## src/rtl/mem_port_arbiter.sv

```systemverilog
// mem_port_arbiter
//   Two-requester arbiter in front of a single shared BRAM port.
//   Requester 0 (core data port) has default priority; requester 1
//   (DMA/loader) is forced a grant after STARVE_LIMIT consecutive denials.
//   Reads return data one cycle after the grant on the matching rspN port.
// Ports
//   clk, rst_n                     : clock, asynchronous active-low reset
//   reqN_valid/ready               : request handshake (N = 0, 1)
//   reqN_we/addr/wdata/be          : request fields
//   rspN_valid/rdata               : read response
//   mem_addr/wr_addr/wr_data       : BRAM address and write data
//   mem_wr_en/byte_en              : BRAM write strobe and lanes
//   mem_rd_data                    : BRAM read data (1-cycle latency)
module mem_port_arbiter #(
  parameter int unsigned STARVE_LIMIT = 4
) (
  input  logic        clk,
  input  logic        rst_n,
  input  logic        req0_valid,
  output logic        req0_ready,
  input  logic        req0_we,
  input  logic [31:0] req0_addr,
  input  logic [31:0] req0_wdata,
  input  logic [3:0]  req0_be,
  input  logic        req1_valid,
  output logic        req1_ready,
  input  logic        req1_we,
  input  logic [31:0] req1_addr,
  input  logic [31:0] req1_wdata,
  input  logic [3:0]  req1_be,
  output logic        rsp0_valid,
  output logic [31:0] rsp0_rdata,
  output logic        rsp1_valid,
  output logic [31:0] rsp1_rdata,
  output logic [31:0] mem_addr,
  output logic [31:0] mem_wr_addr,
  output logic [31:0] mem_wr_data,
  output logic        mem_wr_en,
  output logic [3:0]  mem_byte_en,
  input  logic [31:0] mem_rd_data
);

  localparam logic [3:0] LIMIT = 4'(STARVE_LIMIT);

  logic [3:0] starve_q, starve_d;
  logic       rsp_pend_q, rsp_pend_d;
  logic       rsp_tag_q, rsp_tag_d;
  logic       grant0, grant1;
  logic       starved;

  assign starved = (starve_q == LIMIT);

  // Grants are masked by rst_n so nothing is accepted while reset is held,
  // which also keeps a read presented at reset from producing a response.
  always_comb begin
    grant1 = rst_n && req1_valid && (!req0_valid || starved);
    grant0 = rst_n && req0_valid && !grant1;
  end

  assign req0_ready = grant0;
  assign req1_ready = grant1;

  always_comb begin
    mem_addr    = '0;
    mem_wr_addr = '0;
    mem_wr_data = '0;
    mem_wr_en   = 1'b0;
    mem_byte_en = '0;
    if (grant0) begin
      mem_addr    = req0_addr;
      mem_wr_addr = req0_addr;
      mem_wr_data = req0_wdata;
      mem_wr_en   = req0_we;
      mem_byte_en = req0_we ? req0_be : 4'b0000;
    end else if (grant1) begin
      mem_addr    = req1_addr;
      mem_wr_addr = req1_addr;
      mem_wr_data = req1_wdata;
      mem_wr_en   = req1_we;
      mem_byte_en = req1_we ? req1_be : 4'b0000;
    end
  end

  always_comb begin
    starve_d = starve_q;
    if (!req1_valid || grant1) begin
      starve_d = '0;
    end else if (starve_q < LIMIT) begin
      starve_d = starve_q + 4'd1;
    end
  end

  // Only a granted read arms a response; a following write simply clears
  // the flag for the next cycle, after the read's response has been shown.
  always_comb begin
    rsp_pend_d = (grant0 && !req0_we) || (grant1 && !req1_we);
    rsp_tag_d  = grant1;
  end

  always_ff @(posedge clk or negedge rst_n) begin
    if (!rst_n) begin
      starve_q   <= '0;
      rsp_pend_q <= 1'b0;
      rsp_tag_q  <= 1'b0;
    end else begin
      starve_q   <= starve_d;
      rsp_pend_q <= rsp_pend_d;
      rsp_tag_q  <= rsp_tag_d;
    end
  end

  assign rsp0_valid = rsp_pend_q && !rsp_tag_q;
  assign rsp1_valid = rsp_pend_q && rsp_tag_q;
  assign rsp0_rdata = rsp0_valid ? mem_rd_data : '0;
  assign rsp1_rdata = rsp1_valid ? mem_rd_data : '0;

endmodule

```

## config.mk

```make
export PLATFORM = asap7
export DESIGN_NAME = mem_port_arbiter
export DESIGN_NICKNAME = d
export VERILOG_FILES = /design/src/rtl/mem_port_arbiter.sv
export SDC_FILE = /design/constraint.sdc
export NUM_CORES = 1
export LEC_CHECK = 0
export ABC_AREA = 1
export BUFFER_PORTS_ARGS = -buffer_cell BUFx2_ASAP7_75t_R
export CELL_PAD_IN_SITES_DETAIL_PLACEMENT = 1
export CELL_PAD_IN_SITES_GLOBAL_PLACEMENT = 2
export CORE_MARGIN = 2
export CORE_UTILIZATION = 15
export CORNER = TC
export CTS_CLUSTER_DIAMETER = 30
export DETAILED_ROUTE_END_ITERATION = 8
export GPL_TIMING_DRIVEN = 0
export PLACE_DENSITY = 0.8
export SETUP_SLACK_MARGIN = 20.0
export SYNTH_ARGS = -nofsm -noshare
export SYNTH_HDL_FRONTEND = slang
export SYNTH_SLANG_ARGS = --single-unit
```

## constraint.sdc

```tcl
# times in ps, capacitances in fF
create_clock -name clk -period 320 [get_ports clk]
set_input_delay 32 -clock clk [delete_from_list [all_inputs] [get_ports clk]]
set_output_delay 32 -clock clk [all_outputs]
set_load 0.5 [all_outputs]
```

## asap7_excerpts/config.mk

```make
# Some lines of asap7/config.mk
# A value set with ?= is a default, which the design's own settings replace.
export DONT_USE_CELLS          = *x1p*_ASAP7* *xp*_ASAP7*
export DONT_USE_CELLS          += SDF* ICG*
export PLACE_DENSITY ?= 0.60
export MIN_ROUTING_LAYER       ?= M2
export MIN_CLK_ROUTING_LAYER   ?= M4
export MAX_ROUTING_LAYER       ?= M7
```

## asap7_excerpts/tech.lef

```lef
# Some lines of asap7/lef/asap7_tech_1x_201209.lef
LAYER M2
  TYPE ROUTING ;
  DIRECTION HORIZONTAL ;
  WIDTH 0.018 ;
  PITCH 0.045 0.036 ;
END M2
LAYER M3
  TYPE ROUTING ;
  DIRECTION VERTICAL ;
  PITCH 0.036 ;
  WIDTH 0.018 ;
END M3
LAYER M4
  TYPE ROUTING ;
  DIRECTION HORIZONTAL ;
  PITCH 0.048 ;
  WIDTH 0.024 ;
END M4
LAYER M5
  TYPE ROUTING ;
  DIRECTION VERTICAL ;
  PITCH 0.048 ;
  WIDTH 0.024 ;
END M5
LAYER M6
  TYPE ROUTING ;
  DIRECTION HORIZONTAL ;
  PITCH 0.064 ;
  WIDTH 0.032 ;
END M6
LAYER M7
  TYPE ROUTING ;
  DIRECTION VERTICAL ;
  PITCH 0.064 ;
  WIDTH 0.032 ;
  TYPE ROUTING ;
  DIRECTION VERTICAL ;
END M7
# Some lines of asap7/lef/asap7sc7p5t_28_R_1x_220121a.lef
SITE asap7sc7p5t
  CLASS CORE ;
  SIZE 0.054 BY 0.270 ;
END asap7sc7p5t
```

## asap7_excerpts/setRC.tcl

```tcl
# Some lines of asap7/setRC.tcl
# Resistance in kohm and capacitance in fF, per um of wire. Final timing uses extracted values instead.
set_layer_rc -layer M2 -resistance 4.62311E-02 -capacitance 1.84542E-01
set_layer_rc -layer M3 -resistance 3.63251E-02 -capacitance 1.53955E-01
set_layer_rc -layer M4 -resistance 2.03083E-02 -capacitance 1.89434E-01
set_layer_rc -layer M5 -resistance 1.93005E-02 -capacitance 1.71593E-01
set_layer_rc -layer M6 -resistance 1.18619E-02 -capacitance 1.76146E-01
set_layer_rc -layer M7 -resistance 1.25311E-02 -capacitance 1.47030E-01
set_wire_rc -signal -resistance 3.23151E-02 -capacitance 1.73323E-01
set_wire_rc -clock -resistance 5.13971E-02 -capacitance 1.44549E-01
```

## asap7_excerpts/cells.lib

```liberty
/* Excerpt of the cell library that the flow read, with its values unchanged. Cells: for some kinds
   of gate, the type with the most instances after synthesis (run 1). Some cells of the worst setup
   path after synthesis (run 1) are included. Some of that path's arcs have their delay table, with
   only the index points near the path's slews and loads. Of an arc's conditions, only those that
   set its delay on the path are kept. Units and nominal conditions, the same in each file, are
   given once. Other cells, attributes and tables are omitted. */
/* asap7/lib/NLDM/asap7sc7p5t_AO_RVT_TT_nldm_211120.lib.gz */
library (asap7sc7p5t_AO_RVT_TT_nldm_211120) {
  delay_model : table_lookup;
  capacitive_load_unit (1,ff);
  leakage_power_unit : "1pW";
  time_unit : "1ps";
  voltage_unit : "1V";
  nom_temperature : 25;
  nom_voltage : 0.7;
  operating_conditions (PVT_0P7V_25C) {
    process : 1;
    temperature : 25;
    voltage : 0.7;
  }
  lu_table_template (delay_template_7x7_x1) {
    variable_1 : input_net_transition;
    variable_2 : total_output_net_capacitance;
  }
  cell (AOI21x1_ASAP7_75t_R) {
    area : 0.11664;
    pin (Y) {
      direction : output;
      function : "(!A1 * !B) + (!A2 * !B)";
      timing () {
        related_pin : "A2";
        timing_sense : negative_unate;
        timing_type : combinational;
        cell_fall (delay_template_7x7_x1) {
          index_1 ("10, 20");
          index_2 ("0.36, 0.72, 1.44");
          values ( \
            "7.90629, 9.02455, 11.1392", \
            "9.68339, 10.9649, 13.3614" \
          );
        }
      }
    }
    pin (A1) {
      direction : input;
      capacitance : 1.11252;
    }
    pin (A2) {
      direction : input;
      capacitance : 0.963289;
    }
    pin (B) {
      direction : input;
      capacitance : 1.13437;
    }
  }
}
/* asap7/lib/NLDM/asap7sc7p5t_INVBUF_RVT_TT_nldm_220122.lib.gz */
library (asap7sc7p5t_INVBUF_RVT_TT_nldm_211120) {
  lu_table_template (delay_template_7x7_x1) {
    variable_1 : input_net_transition;
    variable_2 : total_output_net_capacitance;
  }
  cell (BUFx2_ASAP7_75t_R) {
    area : 0.0729;
    leakage_power () {
      value : 136.426;
    }
    pin (Y) {
      direction : output;
      function : "A";
      timing () {
        related_pin : "A";
        timing_sense : positive_unate;
        timing_type : combinational;
        cell_fall (delay_template_7x7_x1) {
          index_1 ("10, 20");
          index_2 ("1.44, 2.88, 5.76, 11.52");
          values ( \
            "20.1543, 23.2247, 28.4881, 38.1668", \
            "23.8343, 26.8191, 32.0155, 41.7962" \
          );
        }
      }
    }
    pin (A) {
      direction : input;
      capacitance : 0.534279;
    }
  }
  cell (INVx1_ASAP7_75t_R) {
    area : 0.04374;
    leakage_power () {
      value : 51.1588;
    }
    pin (Y) {
      direction : output;
      function : "!A";
      timing () {
        related_pin : "A";
        timing_sense : negative_unate;
        timing_type : combinational;
        cell_rise (delay_template_7x7_x1) {
          index_1 ("20, 40, 80, 160");
          index_2 ("0.72, 1.44, 2.88, 5.76");
          values ( \
            "11.5932, 15.2686, 21.1646, 32.4575", \
            "15.6899, 20.6986, 28.2361, 39.9619", \
            "21.0838, 28.1233, 38.7407, 54.3196", \
            "28.5652, 38.3047, 53.061, 74.7708" \
          );
        }
      }
    }
    pin (A) {
      direction : input;
      capacitance : 0.619928;
    }
  }
}
/* asap7/lib/NLDM/asap7sc7p5t_OA_RVT_TT_nldm_211120.lib.gz */
library (asap7sc7p5t_OA_RVT_TT_nldm_211120) {
  lu_table_template (delay_template_7x7_x1) {
    variable_1 : input_net_transition;
    variable_2 : total_output_net_capacitance;
  }
  cell (OAI21x1_ASAP7_75t_R) {
    area : 0.11664;
    leakage_power () {
      value : 140.085;
    }
    pin (Y) {
      direction : output;
      function : "(!A1 * !A2) + (!B)";
      timing () {
        related_pin : "B";
        timing_sense : negative_unate;
        timing_type : combinational;
        when : "(!A1 * A2)";
        cell_fall (delay_template_7x7_x1) {
          index_1 ("10, 20, 40, 80");
          index_2 ("0.72, 1.44");
          values ( \
            "9.81541, 11.8825", \
            "12.418, 15.0063", \
            "15.9785, 19.4435", \
            "20.6534, 25.3402" \
          );
        }
      }
    }
    pin (A1) {
      direction : input;
      capacitance : 1.1124;
    }
    pin (A2) {
      direction : input;
      capacitance : 0.952497;
    }
    pin (B) {
      direction : input;
      capacitance : 1.25069;
    }
  }
}
/* asap7/lib/NLDM/asap7sc7p5t_SEQ_RVT_TT_nldm_220123.lib */
library (asap7sc7p5t_SEQ_RVT_TT_nldm_220123) {
  lu_table_template (delay_template_7x7) {
    variable_1 : input_net_transition;
    variable_2 : total_output_net_capacitance;
  }
  cell (DFFASRHQNx1_ASAP7_75t_R) {
    area : 0.37908;
    pin (QN) {
      direction : output;
      function : "IQN";
      timing () {
        related_pin : "CLK";
        timing_sense : non_unate;
        timing_type : rising_edge;
        cell_fall (delay_template_7x7) {
          index_1 ("5, 10");
          index_2 ("2.88, 5.76, 11.52");
          values ( \
            "67.2161, 80.6453, 102.26", \
            "68.9454, 82.3745, 103.994" \
          );
        }
      }
    }
    pin (CLK) {
      direction : input;
      capacitance : 0.462899;
    }
    pin (D) {
      direction : input;
      capacitance : 0.561679;
    }
    pin (RESETN) {
      direction : input;
      capacitance : 0.73979;
    }
    pin (SETN) {
      direction : input;
      capacitance : 1.07945;
    }
    ff (IQN,IQNN) {
      clear : "!SETN";
      clocked_on : "CLK";
      next_state : "!D";
      preset : "!RESETN";
    }
  }
}
/* asap7/lib/NLDM/asap7sc7p5t_SIMPLE_RVT_TT_nldm_211120.lib.gz */
library (asap7sc7p5t_SIMPLE_RVT_TT_nldm_211120) {
  lu_table_template (delay_template_7x7_x1) {
    variable_1 : input_net_transition;
    variable_2 : total_output_net_capacitance;
  }
  cell (NAND2x1_ASAP7_75t_R) {
    area : 0.08748;
    leakage_power () {
      value : 91.2355;
    }
    pin (Y) {
      direction : output;
      function : "(!A) + (!B)";
    }
    pin (A) {
      direction : input;
      capacitance : 0.990183;
    }
    pin (B) {
      direction : input;
      capacitance : 0.990331;
    }
  }
  cell (NOR2x1_ASAP7_75t_R) {
    area : 0.08748;
    pin (Y) {
      direction : output;
      function : "(!A * !B)";
      timing () {
        related_pin : "B";
        timing_sense : negative_unate;
        timing_type : combinational;
        cell_fall (delay_template_7x7_x1) {
          index_1 ("20, 40");
          index_2 ("0.72, 1.44, 2.88");
          values ( \
            "11.6821, 14.8341, 19.867", \
            "15.2783, 19.5744, 26.2043" \
          );
        }
      }
    }
    pin (A) {
      direction : input;
      capacitance : 1.00136;
    }
    pin (B) {
      direction : input;
      capacitance : 1.01718;
    }
  }
}
```

Word level (Yosys, flattened, before mapping)
Cells that the tools add are included.
{"block": "word_totals", "regBits": 6, "elab_cells": 38}
{"block": "op_classes", "addsub": 1, "order_cmp": 1, "eq_ne": 1, "n_mux": 14, "n_reduce_logical": 18}
{"operator": "$mux 32", "n": 6}
{"operator": "$mux 4", "n": 6}
{"operator": "$logic_and 1x1->1", "n": 8}
{"operator": "$logic_not 1->1", "n": 6}
{"operator": "$add 4x1->4 const B", "n": 1}
{"operator": "$eq 4x3->1 const B", "n": 1}
{"operator": "$lt 4x3->1 const B", "n": 1}
{"operator": "$logic_or 1x1->1", "n": 3}
{"operator": "$mux 1", "n": 2}
{"operator": "$reduce_bool 2->1", "n": 1}

Longest topological paths before layout
Gate-level depths: netlist (run 1).
{"block": "depth", "depth_word": 7, "depth_mapped": 9}

Worst setup path after synthesis (run 1)
Ideal clock, no wire load.
{"block": "synth_timing", "kind": "register -> output", "startpoint": "register starve_q[3]", "endpoint": "output mem_wr_addr[22]", "arrival_ps": 247.2, "slack_ps": 40.8, "path_stages_with_launch": 10, "n_path_buf": 3, "cell_sequence": "DFFASRHQNx1 > INVx1 > NOR2x1 > NAND2x1 > AOI21x1 > BUFx2 > BUFx2 > NAND2x1 > OAI21x1 > BUFx2"}
{"block": "synth_between", "elab_chain_len": 6}
{"item": "start, declared", "line": "45", "rtl": "logic [3:0] starve_q, starve_d;"}
{"item": "start signal, assigned", "line": "106", "rtl": "starve_q <= starve_d;"}
{"item": "$eq 4x3->1 (*)", "line": "51", "rtl": "assign starved = (starve_q == LIMIT);"}
{"item": "$logic_or 1x1->1 (*)", "line": "56", "rtl": "grant1 = rst_n && req1_valid && (!req0_valid || starved);"}
{"item": "$logic_and 1x1->1 (*)", "line": "56"}
{"item": "via req1_ready", "line": "26", "rtl": "output logic req1_ready,"}
{"item": "$logic_not 1->1", "line": "57", "rtl": "grant0 = rst_n && req0_valid && !grant1;"}
{"item": "$logic_and 1x1->1", "line": "57"}
{"item": "$mux 32 (*)"}
{"item": "end, declared", "line": "36", "rtl": "output logic [31:0] mem_wr_addr,"}
The timed path passes the listed nets; every way through them passes the cells marked *.

Final worst setup path (run 1)
{"block": "layout_timing", "startpoint": "register starve_q[1]", "endpoint": "output mem_wr_addr[18]"}
{"block": "layout_between", "elab_chain_len": 6}
{"item": "$eq 4x3->1 (*)", "line": "51"}
{"item": "$logic_or 1x1->1 (*)", "line": "56"}
{"item": "$logic_and 1x1->1 (*)", "line": "56"}
{"item": "$logic_not 1->1", "line": "57"}
{"item": "$logic_and 1x1->1", "line": "57"}
{"item": "$mux 32 (*)", "line": "69", "rtl": "if (grant0) begin"}
Every way passes the cells marked *; elsewhere a longest branch is shown, timed or not.

Cells and area after synthesis (run 1), for the excerpt's cell types
{"cell_type": "NAND2x1", "n": 80, "total_area_um2": 6.998}
{"cell_type": "INVx1", "n": 69, "total_area_um2": 3.018}
{"cell_type": "OAI21x1", "n": 67, "total_area_um2": 7.815}
{"cell_type": "BUFx2", "n": 49, "total_area_um2": 3.572}
{"cell_type": "DFFASRHQNx1", "n": 6, "total_area_um2": 2.274}
{"cell_type": "NOR2x1", "n": 6, "total_area_um2": 0.525}
{"cell_type": "AOI21x1", "n": 3, "total_area_um2": 0.350}
{"cell_type": "types not in the excerpt (11)", "n": 90, "total_area_um2": 9.287}
{"cell_type": "all cells", "n": 370, "total_area_um2": 33.840}

Slew, load and delay along the worst setup path after synthesis (run 1)
Ideal clock, no wire load.
{"block": "synth_launch", "kind": "register -> output", "launch_clk_at_ps": 0.0}
{"cell_type": "DFFASRHQNx1", "arc": "CLK to QN", "edge_in_out": "rise to fall", "in_slew_ps": 0.0, "load_fF": 3.53, "cell_delay_ps": 68.5}
{"cell_type": "INVx1", "arc": "A to Y", "edge_in_out": "fall to rise", "in_slew_ps": 42.3, "load_fF": 1.61, "cell_delay_ps": 22.0}
{"cell_type": "NOR2x1", "arc": "B to Y", "edge_in_out": "rise to fall", "in_slew_ps": 25.3, "load_fF": 0.99, "cell_delay_ps": 13.9}
{"cell_type": "NAND2x1", "arc": "B to Y", "edge_in_out": "fall to rise", "in_slew_ps": 21.4, "load_fF": 0.96, "cell_delay_ps": 14.8}
{"cell_type": "AOI21x1", "arc": "A2 to Y", "edge_in_out": "rise to fall", "in_slew_ps": 15.7, "load_fF": 0.53, "cell_delay_ps": 9.5}
{"cell_type": "BUFx2", "arc": "A to Y", "edge_in_out": "fall to fall", "in_slew_ps": 11.4, "load_fF": 3.83, "cell_delay_ps": 25.5}
{"cell_type": "BUFx2", "arc": "A to Y", "edge_in_out": "fall to fall", "in_slew_ps": 17.4, "load_fF": 9.97, "cell_delay_ps": 38.2}
{"cell_type": "NAND2x1", "arc": "B to Y", "edge_in_out": "fall to rise", "in_slew_ps": 37.4, "load_fF": 1.25, "cell_delay_ps": 20.6}
{"cell_type": "OAI21x1", "arc": "B to Y", "edge_in_out": "rise to fall", "in_slew_ps": 22.2, "load_fF": 1.03, "cell_delay_ps": 14.0}
{"cell_type": "BUFx2", "arc": "A to Y", "edge_in_out": "fall to fall", "in_slew_ps": 15.2, "load_fF": 0.50, "cell_delay_ps": 20.1}
{"block": "synth_capture", "arrival_ps": 247.2, "t_required_ps": 288.0, "slack_ps": 40.8}

==> results of run 1 <==
sequential cells by signal (all words and copies together) (netlist names):
signal and cells:
starve_q 4, rsp_pend_q 1, rsp_tag_q 1
logic make-up (layout without fill, tap and decap cells):
group	Yosys count	in the layout	share of synthesized area, %
compound gates	70	70	24.1
xor+xnor	2	2	0.948
buf+inv	128	492	25.1
flops	6	6	6.72
other cells	1	6	0.129
simple gates	163	163	43.0
power groups by stage:
stage | clock (mW) | combinational [mW] | sequential [mW]
finish | 0.0242 | 0.183 | 0.0183
global route | 0.0259 | 0.194 | 0.0185
CTS | 0.0244 | 0.183 | 0.0183
detailed placement | 0 | 0.160 | 0.0195
global placement | 0 | 0.160 | 0.0194
floorplan | 0 | 0.0732 | 0.0191
per-layer routing:
metal | up-vias | global-route usage, %
M1 | 1816 | -
M2 | 2035 | 10.9
M4 | 249 | 5.15
M3 | 429 | 11.0
M7 | - | 0
M6 | 0 | 0
M5 | 0 | 6.33
layout make-up:
type | count | area share, %
timing repair buffer | 361 | 41.9
multi-input combinational | 235 | 35.4
buffer | 57 | 9.27
tap | 110 | 4.70
inverter | 71 | 4.63
sequential | 6 | 3.33
clock buffer | 3 | 0.448
tie | 6 | 0.384
critical path, stage by stage, from the launching register on:
cell and delay, ps:
DFFASRHQNx1 63, BUFx3 26, NAND2x1 13, OAI21x1 15, AOI21x1 24, INVx4 12, BUFx12f 21, BUFx6f 24
OAI21x1 14, BUFx2 20, BUFx2 17
metrics by stage:
stage / setup TNS, ps / setup WS (ps) / util [%] / power [mW] / hold WS (ps)
5_1_grt: -1821 / -30.2 / 30.7 / 0.238 / 1.02
4_1_cts: -761 / -17.9 / 30.4 / 0.226 / 0.315
3_3_place_gp: -186 / -10.7 / 28.0 / 0.179 / 32.0
6_report: -644 / -14.4 / 30.7 / 0.226 / 0.382
2_1_floorplan: 0 / 40.8 / - / 0.0923 / 10.8
3_5_place_dp: -211 / -11.2 / 28.0 / 0.179 / 32.0
timing repair:
action / 4_1_cts / 5_1_grt
hold buffers: 1 / 0
resized for setup: 114 / 16
setup buffers: 12 / 1
endpoints found under the setup margin: 102 / 101
pin swaps: 16 / 15
gates cloned: 6 / 0
endpoints found under the hold margin: 6 / 0
worst max-delay path by stage:
| stage | from | endpoint | slack, ps | cells after the start |
|---|---|---|---|---|
| final | starve_q[1]$_DFFE_PN0P_ | mem_wr_addr[18] | -14 | 10 |
| after global routing | starve_q[1]$_DFFE_PN0P_ | mem_wr_addr[19] | -30 | 10 |
| after CTS | starve_q[1]$_DFFE_PN0P_ | mem_wr_addr[21] | -18 | 10 |
| after detailed placement | starve_q[3]$_DFFE_PN0P_ | mem_wr_addr[14] | -11 | 10 |
| after global placement | starve_q[3]$_DFFE_PN0P_ | mem_wr_addr[23] | -11 | 10 |
| after floorplan | starve_q[3]$_DFFE_PN0P_ | mem_wr_addr[22] | 41 | 9 |
placed cells by master, fill, tap and decap left out, types with 10 or more instances in the layout:
cell       n
BUFx3     75
NAND2x2   10
BUFx6f    17
BUFx2    314
INVx1     69
NAND2x1   70
AND3x1    32
AND2x2    40
OAI21x1   67
BUFx12f   11
==> results by group, run 1 <==
Detailed routing
  • Initial DRC count: between 40 and 50
  • DRC violations left: 0
  • Detailed-route wire length per cell: 2.44 um
  • Uppermost layer routed: M5
  • Drt total wl: slightly above 2000 um
  • Wl on M2: ~600 um
  • M4 WL post-DR: 328 um
  • DR pass1 iterations: 2
  • Via count: ~4,500
  • DRT antenna net count: 0
  • Vias per cell: 5.33
  • WL M3: 766 um

CTS
  • CTS tree: built
  • Worst-path clk slew: 11 ps
  • Worst skew pair latency: between 40 and 50 ps
  • Clock H-tree levels: 1
  • Clock buffer count from CTS: 3
  • Bufs on Longest Clock Path: 2
  • CTS Root Cell: BUFx4
  • CTS sink cnt: 6

Place
  • Placed cell area: 62.1 um2
  • Port bufs: 341
  • Hpwl dp: roughly 1900 um
  • Gpl congestion: 0.563
  • Placed cells: roughly 830

Global route
  • Largest net degree at the start of global routing: 12
  • First-pass GRT wire length: 2950 um
  • Gr usage total: 6.61%
  • Grt ovf: 0
  • Vias in the first global route: 4,775

Power and ir drop
  • Reg power frac: under 10%
  • Sw Pwr: between 80 and 90 uW
  • Peak VDD IR: 1.20 mV
  • Comb power frac: 81.2%
  • Leak: 76.7 nW
  • Clk pwr share: a little over a tenth
  • PwrDens: 3300 nW/um2
  • Sw frac: 38.2%
  • Int Pwr: 139 uW

Finish
  • Non-Filler Instances: ~850
  • Diode count: 0
  • Fill cells: 1,473
  • Footprint of the multi-input gates: 24.1 um2
  • Area delta synth->final: 102%
  • FF/Latch Area: 2.27 um2
  • Share of layout cells above drive strength 1: 64.8%
  • NumNets Final: 915
  • Post-route cell area: 68.3 um2

STA
  • Fin. Hold Viols: 0
  • Worst slew margin: 80.6%
  • Worst-Margin Slew: 62.0 ps
  • Final Max Slew Viols: 0
  • RSZ-0062 raised after global routing: true
  • Crit share post-route: 105%
  • Final min period: 334 ps
  • Fmax: 2990 MHz
  • Final worst setup slack: -14.4 ps
  • Finish-stage setup viols: 53
  • Worst Skew: around 0.95 ps

Logic synthesis
  • Mapped Cells: between 300 and 400
  • Area contributors post-synth: OAI21x1 (23%), NAND2x1 (21%), BUFx2 (11%)
  • Sequential-to-total area share from yosys stat: ~6.7%
  • Ys async rst share: between 90% and 100%
  • YS warnings: 1
  • Syn Area/Cell: 0.0915 um2
  • Synth top cells by count: NAND2x1 (80), INVx1 (69), OAI21x1 (67)
  • Post-synth top flop: DFFASRHQNx1
  • Count leader, synth: NAND2x1
  • Synth Register Bits: 6
  • Share of the synthesized area in the top cell type: between 20% and 30%
  • Mapped cell area: 33.8 um2
  • Netlist cell types: 18
  • Yosys top cell by area: OAI21x1

Worst setup path
  • Path depth of the worst reg2reg path: 7
  • Crit. End Element: output pin
  • RR Startpoint: starve_q[0]$_DFFE_PN0P_
  • Crit Path Max Fanout: 8
  • Critical Path RT: 288 ps
  • R2r setup slk: 78 ps
  • Worst path arrival time: roughly 300 ps
  • Worst Setup Start Kind: register
  • Reg-to-reg endpoint: rsp_pend_q$_DFF_PN0_
  • Type of the worst setup path: reg -> out

Floorplanning
  • Number of top-level pins: 343
  • Die Y: roughly 19 um
  • Die ar.: 362 um2
  • Initial Util: between 15 and 20%
  • Core area: 222 um2
  • Die W: 19.0 um
  • Row Count: 55

Run status
  • Failing checks: setup timing
  • Status: finished, violations left

Job
  • Max cap viols: 0

Hold path
  • HP Class: in -> async
No activity file was read; power rests on OpenSTA's default activity.
==> run 2: changes to the inputs <==
--- a/config.mk
+++ b/config.mk
@@ -10,12 +10,11 @@
 export CELL_PAD_IN_SITES_DETAIL_PLACEMENT = 1
 export CELL_PAD_IN_SITES_GLOBAL_PLACEMENT = 2
 export CORE_MARGIN = 2
-export CORE_UTILIZATION = 15
+export CORE_UTILIZATION = 16
 export CORNER = TC
-export CTS_CLUSTER_DIAMETER = 30
 export DETAILED_ROUTE_END_ITERATION = 8
 export GPL_TIMING_DRIVEN = 0
-export PLACE_DENSITY = 0.8
+export PLACE_DENSITY = 0.84
 export SETUP_SLACK_MARGIN = 20.0
 export SYNTH_ARGS = -nofsm -noshare
 export SYNTH_HDL_FRONTEND = slang
==> constraint.sdc (replaced) <==
# times in ps, capacitances in fF
create_clock -name clk -period 390 [get_ports clk]
set_input_delay 39 -clock clk [delete_from_list [all_inputs] [get_ports clk]]
set_output_delay 39 -clock clk [all_outputs]
set_load 0.5 [all_outputs]
==> run 2 against run 1 <==
The flow now finishes without violations; final cell count fell by 1.9%; wire length decreased by 2.9%; total power decreased by 26%; die area is 5.0% lower; non-clock buffer count fell by 12; hold slack gained 6.0 ps; via count fell by 2.1%; sequential power fell by 16%; critical path type unchanged; largest cell class unchanged.
==> results by group, run 2 (synthesis gave the netlist of run 1 again) <==
Worst setup path
  • CP Cell Sequence: INVx1 -> NOR2x1 -> NAND2x1 -> AOI21x1 -> BUFx2 -> BUFx3 -> NAND2x1 -> OAI21x1 -> BUFx2 -> BUFx2 (was BUFx3 -> NAND2x1 -> OAI21x1 -> AOI21x1 -> INVx4 -> BUFx12f -> BUFx6f -> OAI21x1 -> BUFx2 -> BUFx2)
  • Slowest cell on crit path: DFFASRHQNx1 (unchanged)
  • Worst Setup Start Kind: register (unchanged)
  • Worst path arrival time: 321 ps (was 302 ps)
  • Type of the worst setup path: reg -> out (unchanged)
  • Crit Path Max Fanout: 10 (was 8)
  • Most common cell on crit path: BUFx2
  • CP peak stage delay: 66 ps (was 63 ps)
  • Critical Path RT: 351 ps (was 288 ps)
  • Crit. End Element: output pin (unchanged)

Power and ir drop
  • Reg power frac: 9.1% (was 8.1%)
  • Clk pwr share: 12.0% (was 10.7%)
  • Int Pwr: 101 uW (was 139 uW)
  • Peak VDD IR: 0.548 mV (was 1.20 mV)
  • PwrDens: 2660 nW/um2 (was 3300 nW/um2)
  • Sw Pwr: 66.7 uW (was 86.2 uW)
  • Comb power frac: 78.9% (was 81.2%)
  • Sw frac: 39.7% (was 38.2%)
  • Pwr Total: 168 uW (was 226 uW)
  • Leak: 65.7 nW (was 76.7 nW)

Detailed routing
  • Detailed-route wire length per cell: 2.42 um (was 2.44 um)
  • Initial DRC count: 11 (was 42)
  • Drt total wl: 2010 um (was 2080 um)
  • DR pass1 iterations: 3 (was 2)
  • DRT antenna net count: 0 (unchanged)
  • Vias per cell: 5.32 (was 5.33)
  • DRC violations left: 0 (unchanged)
  • Via count: 4,434 (was 4,529)

Finish
  • Area delta synth->final: 86.5% (was 102%)
  • Fill cells: 1,419 (was 1,473)
  • Max FFs per register: 4 (unchanged)
  • Biggest regs: starve_q x4, rsp_pend_q x1, rsp_tag_q x1 (unchanged)
  • Largest register by flop count: starve_q (unchanged)
  • NumNets Final: 903 (was 915)
  • Diode count: 0 (unchanged)
  • Core Util, Final: 30.5% (was 30.7%)
  • Share of layout cells above drive strength 1: 62.3% (was 64.8%)
  • Commonest non-fill, non-tap cell in the layout: BUFx2 (unchanged)
  • Commonest non-fill, non-tap cells in the layout: BUFx2 (387), NAND2x1 (80), INVx1 (69), OAI21x1 (67), AND2x2 (40) (was BUFx2 (314), BUFx3 (75), NAND2x1 (70), INVx1 (69), OAI21x1 (67))
  • Non-Filler Instances: 833 (was 849)

CTS
  • CTS sink cnt: 6 (unchanged)
  • CTS Root Cell: BUFx4 (unchanged)
  • Clock H-tree levels: 1 (unchanged)
  • Worst-path clk slew: 12 ps (was 11 ps)
  • Worst skew pair latency: 45 ps (about the same)
  • CTS tree: built (unchanged)
  • Bufs on Longest Clock Path: 2 (unchanged)
  • Clock buffer count from CTS: 3 (unchanged)

STA
  • Worst slew margin: 80.3% (was 80.6%)
  • Setup TNS Final: 0 ps (was -644 ps)
  • Final Max Slew Viols: 0 (unchanged)
  • Fmax: 2780 MHz
  • Crit share post-route: 92.2%
  • RSZ-0062 raised after global routing: true (unchanged)
  • Worst Skew: 1.17 ps (was 0.949 ps)
  • Fin. Hold Viols: 0 (unchanged)
  • Hold WS: 6.42 ps (was 0.382 ps)
  • Worst-Margin Slew: 63.2 ps (was 62.0 ps)
  • Finish-stage setup viols: 0 (was 53)
  • Final min period: between 300 and 400 ps

Place
  • Hpwl dp: 1860 um (about the same)
  • Gpl congestion: 0.552 (was 0.563)
  • Placed cells: 822 (was 826)
  • Port bufs: 341 (unchanged)

Global route
  • Gr usage total: 6.68% (was 6.61%)
  • First-pass GRT wire length: 2850 um (was 2950 um)
  • Grt ovf: 0 (unchanged)
  • Vias in the first global route: 4,450 (was 4,775)
  • Largest net degree at the start of global routing: 12 (unchanged)

Hold path
  • HP Class: in -> async (unchanged)

Job
  • Max cap viols: 0 (unchanged)

Run status
  • Status: finished, final reports clean (was finished, violations left)

Floorplanning
  • Die W: 18.5 um (was 19.0 um)
  • Number of top-level pins: 343 (unchanged)
  • Row Count: 53 (was 55)
  • Core area: 207 um2 (was 222 um2)
  • Die ar.: 344 um2 (was 362 um2)
  • Die Y: 18.5 um (was 19.0 um)
  • Initial Util: 16.3% (was 15.2%)
==> run 2: changes by cell type in the layout (fill, tap and decap cells not counted), moves of 5 or more <==
cell | previous run | this run
BUFx2 | 314 | 387
NAND2x2 | 10 | 0
NAND2x1 | 70 | 80
BUFx12f | 11 | 6
BUFx6f | 17 | 0
BUFx3 | 75 | 11
==> run 2: final timing paths <==
path	cells past startpoint	from	slack, ps	endpoint
max in group asynchronous	2	rst_n	372	rsp_tag_q$_DFF_PN0_
worst max register to register	8	starve_q[3]$_DFFE_PN0P_	127	rsp_pend_q$_DFF_PN0_
worst max-delay path	10	starve_q[3]$_DFFE_PN0P_	30	mem_wr_addr[15]
worst min-delay path	2	rst_n	6	starve_q[2]$_DFFE_PN0P_
worst min register to register	1	starve_q[2]$_DFFE_PN0P_	74	starve_q[2]$_DFFE_PN0P_
min in group clk	3	req0_we	29	rsp_pend_q$_DFF_PN0_
==> run 2: cell type report <==
class | count | area, um2 | area share (%)
Buffer | 57 | 5.44 | 8.62
Clock buffer | 3 | 0.306 | 0.485
Inverter | 71 | 3.16 | 5.01
Multi-Input combinational cell | 235 | 23.0 | 36.5
Sequential cell | 6 | 2.27 | 3.60
Tap cell | 106 | 3.09 | 4.90
Tie cell | 6 | 0.262 | 0.416
Timing Repair Buffer | 349 | 25.5 | 40.5
==> run 2: critical path, delay by kind of cell, from the launching register on <==
kind,cells,cell delay (ps)
AOI/OAI and AO/OA,2,26
and+or+nand+nor,3,50
DFF,1,66
buffers and inverters,5,128
==> run 2: routing by layer <==
layer | up-vias | wire, um | GRT usage, % | part of all wire, %
M7 | - | 0 | 0 | 0
M6 | 0 | 0 | 0 | 0
M5 | 0 | 262 | 4.52 | 13
M4 | 201 | 424 | 6.69 | 21
M3 | 466 | 694 | 10.6 | 34
M2 | 1971 | 634 | 11.9 | 31
M1 | 1796 | - | - | -
==> run 2: per-stage QoR <==
step / instance area (um2) / worst slack (ps)
detailed placement: 62.0 / 44.7
floorplan: 34.1 / 104
global route: 63.1 / 13.3
CTS: 62.7 / 20.7
finish: 63.1 / 30.4
global placement: 62.0 / 45.0
==> run 2: timing repair <==
| item | CTS | global route |
|---|---|---|
| cloned | 0 | 0 |
| endpoints found under the hold margin | 6 | 0 |
| pin swaps | 1 | 0 |
| setup buffers | 3 | 4 |
| hold buffers | 1 | 0 |
| resized for setup | 5 | 1 |
| setup endpoints to repair | 40 | 34 |
==> run 2: power by group through the flow <==
stage	Clock, mW	Sequential, mW	Combinational, mW
final	0.0202	0.0153	0.133
after global routing	0.0215	0.0154	0.141
after CTS	0.0206	0.0155	0.133
after detailed placement	0	0.0161	0.131
after global placement	0	0.0161	0.131
after floorplan	0	0.0157	0.0601
==> run 3: changes to the inputs <==
==> constraint.sdc (replaced) <==
# times in ps, capacitances in fF
create_clock -name clk -period 450 [get_ports clk]
set_input_delay 45 -clock clk [delete_from_list [all_inputs] [get_ports clk]]
set_output_delay 45 -clock clk [all_outputs]
set_load 0.5 [all_outputs]
==> run 3 against run 2 <==
First-iteration DRC count is 27% lower; combinational power is 16% lower; final cell count is 0.84% lower; largest cell class unchanged; largest power group unchanged.
==> results by group, run 3 (synthesis gave the netlist of run 1 again) <==
STA
  • Fin. Hold Viols: 0 (unchanged)
  • RSZ-0062 raised after global routing: false (was true)
  • Crit share post-route: 87.8%
  • Worst-Margin Slew: 75.4 ps (was 63.2 ps)
  • Setup TNS Final: 0 ps (unchanged)
  • Hold WS: 12.3 ps (was 6.42 ps)
  • Worst slew margin: 76.5% (was 80.3%)
  • Final min period: about 390 ps
  • Final Max Slew Viols: 0 (unchanged)
  • Fmax: around 2500 MHz
  • Worst Skew: 1.08 ps (was 1.17 ps)
  • Finish-stage setup viols: 0 (unchanged)
  • Final worst setup slack: 55.1 ps (was 30.4 ps)

CTS
  • Worst-path clk slew: 12 ps (about the same)
  • CTS sink cnt: 6 (unchanged)
  • Clock buffer count from CTS: 3 (unchanged)
  • Bufs on Longest Clock Path: 2 (unchanged)
  • Clock H-tree levels: 1 (unchanged)
  • CTS tree: built (unchanged)
  • Worst skew pair latency: 45 ps (about the same)
  • CTS Root Cell: BUFx4 (unchanged)

Finish
  • Post-route cell area: 62.4 um2 (was 63.1 um2)
  • Footprint of the multi-input gates: 23.0 um2 (unchanged)
  • NumNets Final: 896 (was 903)
  • Largest register by flop count: starve_q (unchanged)
  • Fill cells: 1,417 (was 1,419)
  • Max FFs per register: 4 (unchanged)
  • Diode count: 0 (unchanged)
  • Non-Filler Instances: 826 (was 833)
  • Biggest regs: starve_q x4, rsp_pend_q x1, rsp_tag_q x1 (unchanged)
  • Core Util, Final: 30.1% (was 30.5%)
  • Commonest non-fill, non-tap cell in the layout: BUFx2 (unchanged)
  • Share of layout cells above drive strength 1: 61.9% (was 62.3%)
  • FF/Latch Area: 2.27 um2 (unchanged)
  • Commonest non-fill, non-tap cells in the layout: BUFx2 (391), NAND2x1 (80), INVx1 (69), OAI21x1 (67), AND2x2 (40) (was BUFx2 (387), NAND2x1 (80), INVx1 (69), OAI21x1 (67), AND2x2 (40))
  • Area delta synth->final: 84.4% (was 86.5%)

Job
  • Max cap viols: 0 (unchanged)

Place
  • Gpl congestion: 0.552 (unchanged)
  • Placed cells: 822 (unchanged)
  • Port bufs: 341 (unchanged)
  • Dpl ws: 98.7 ps (was 44.7 ps)
  • Placed cell area: 62.0 um2 (unchanged)
  • Hpwl dp: 1860 um (unchanged)

Global route
  • Vias in the first global route: 4,435 (was 4,450)
  • Gr usage total: 6.66% (was 6.68%)
  • First-pass GRT wire length: 2840 um (was 2850 um)
  • Grt ovf: 0 (unchanged)
  • Largest net degree at the start of global routing: 12 (unchanged)

Floorplanning
  • Die Y: 18.5 um (unchanged)
  • Number of top-level pins: 343 (unchanged)
  • Die W: 18.5 um (unchanged)
  • Row Count: 53 (unchanged)
  • Initial Util: 16.3% (unchanged)
  • Core area: 207 um2 (unchanged)
  • Die ar.: 344 um2 (unchanged)

Detailed routing
  • DR pass1 iterations: 2 (was 3)
  • DRC violations left: 0 (unchanged)
  • Drt total wl: 2000 um (was 2010 um)
  • DRT antenna net count: 0 (unchanged)
  • Detailed-route wire length per cell: 2.42 um (about the same)
  • Via count: 4,402 (was 4,434)
  • Initial DRC count: 8 (was 11)
  • Vias per cell: 5.33 (was 5.32)

Worst setup path
  • Worst Setup Start Kind: register (unchanged)
  • Reg-to-reg endpoint: rsp_pend_q$_DFF_PN0_ (unchanged)
  • Worst Setup EP: mem_wr_addr[0] (was mem_wr_addr[15])
  • CP peak stage delay: 76 ps (was 66 ps)
  • RR Startpoint: starve_q[3]$_DFFE_PN0P_ (unchanged)
  • Crit Path Max Fanout: 10 (unchanged)
  • CP Cell Sequence: INVx1 -> NOR2x1 -> NAND2x1 -> AOI21x1 -> BUFx2 -> BUFx2 -> NAND2x1 -> OAI21x1 -> BUFx2 -> BUFx2 (was INVx1 -> NOR2x1 -> NAND2x1 -> AOI21x1 -> BUFx2 -> BUFx3 -> NAND2x1 -> OAI21x1 -> BUFx2 -> BUFx2)
  • Critical path's top delay family: buffers and inverters (unchanged)
  • R2r setup slk: 176 ps (was 127 ps)
  • Crit. End Element: output pin (unchanged)
  • Critical Path Stages: 10 (unchanged)
  • Path depth of the worst reg2reg path: 8 (unchanged)
  • Critical path buffers and inverters: 5 (unchanged)
  • CP startpoint: starve_q[3]$_DFFE_PN0P_ (unchanged)
  • Worst path arrival time: 350 ps (was 321 ps)
  • Most common cell on crit path: BUFx2 (unchanged)
  • Critical Path RT: 405 ps (was 351 ps)
  • Slowest cell on crit path: DFFASRHQNx1 (unchanged)
  • Type of the worst setup path: reg -> out (unchanged)

Power and ir drop
  • Sw frac: 40.0% (was 39.7%)
  • Sw Pwr: 57.3 uW (was 66.7 uW)
  • Clk pwr share: 12.2% (was 12.0%)
  • Reg power frac: 9.6% (was 9.1%)
  • Int Pwr: 86.0 uW (was 101 uW)
  • Peak VDD IR: 0.487 mV (was 0.548 mV)
  • Leak: 64.2 nW (was 65.7 nW)
  • Pwr Total: 143 uW (was 168 uW)
  • PwrDens: 2300 nW/um2 (was 2660 nW/um2)
  • Comb power frac: 78.2% (was 78.9%)

Run status
  • Status: finished, final reports clean (unchanged)

Hold path
  • HP Class: in -> async (unchanged)
[run 3: cell types whose count changed in the layout (fill, tap and decap cells not counted)]
cell,previous run,this run
BUFx4f,2,0
BUFx2,387,391
BUFx3,11,2
[run 3: layer usage]
layer / routed length [um] / GRT usage (%)
M2: 630 / 11.9
M3: 687 / 10.5
M4: 422 / 6.69
M5: 261 / 4.52
M6: 0 / 0
M7: 0 / 0
[run 3: layout make-up]
cell class / instances / area share [%]
clock buffers: 3 / 0.491
repair buffers: 342 / 40.0
well taps: 106 / 4.95
plain buffers: 57 / 8.53
flip-flops and latches: 6 / 3.65
multi-input cells: 235 / 36.9
tie cells: 6 / 0.421
inverters: 71 / 5.07
[run 3: worst min-delay path by stage]
| stage | start | end | slack (ps) | cells after the start |
|---|---|---|---|---|
| floorplan | rst_n | rsp_pend_q$_DFF_PN0_ | 24 | 0 |
| global placement | rst_n | starve_q[3]$_DFFE_PN0P_ | 44 | 1 |
| detailed placement | rst_n | starve_q[3]$_DFFE_PN0P_ | 45 | 1 |
| CTS | rst_n | starve_q[2]$_DFFE_PN0P_ | 12 | 2 |
| global route | rst_n | starve_q[3]$_DFFE_PN0P_ | 13 | 2 |
| finish | rst_n | starve_q[2]$_DFFE_PN0P_ | 12 | 2 |
[run 3: repair_timing]
item / CTS / global route
hold buffers: 1 / 0
setup buffers: 0 / 0
hold endpoints to repair: 6 / 0
resized for setup: 0 / 0
[run 3: power groups by stage]
stage | Combinational [mW] | Sequential [mW] | Clock (mW)
after global routing | 0.119 | 0.0139 | 0.0187
after global placement | 0.114 | 0.0139 | 0
after detailed placement | 0.114 | 0.0139 | 0
after CTS | 0.114 | 0.0137 | 0.0178
final | 0.112 | 0.0137 | 0.0176
after floorplan | 0.0521 | 0.0136 | 0
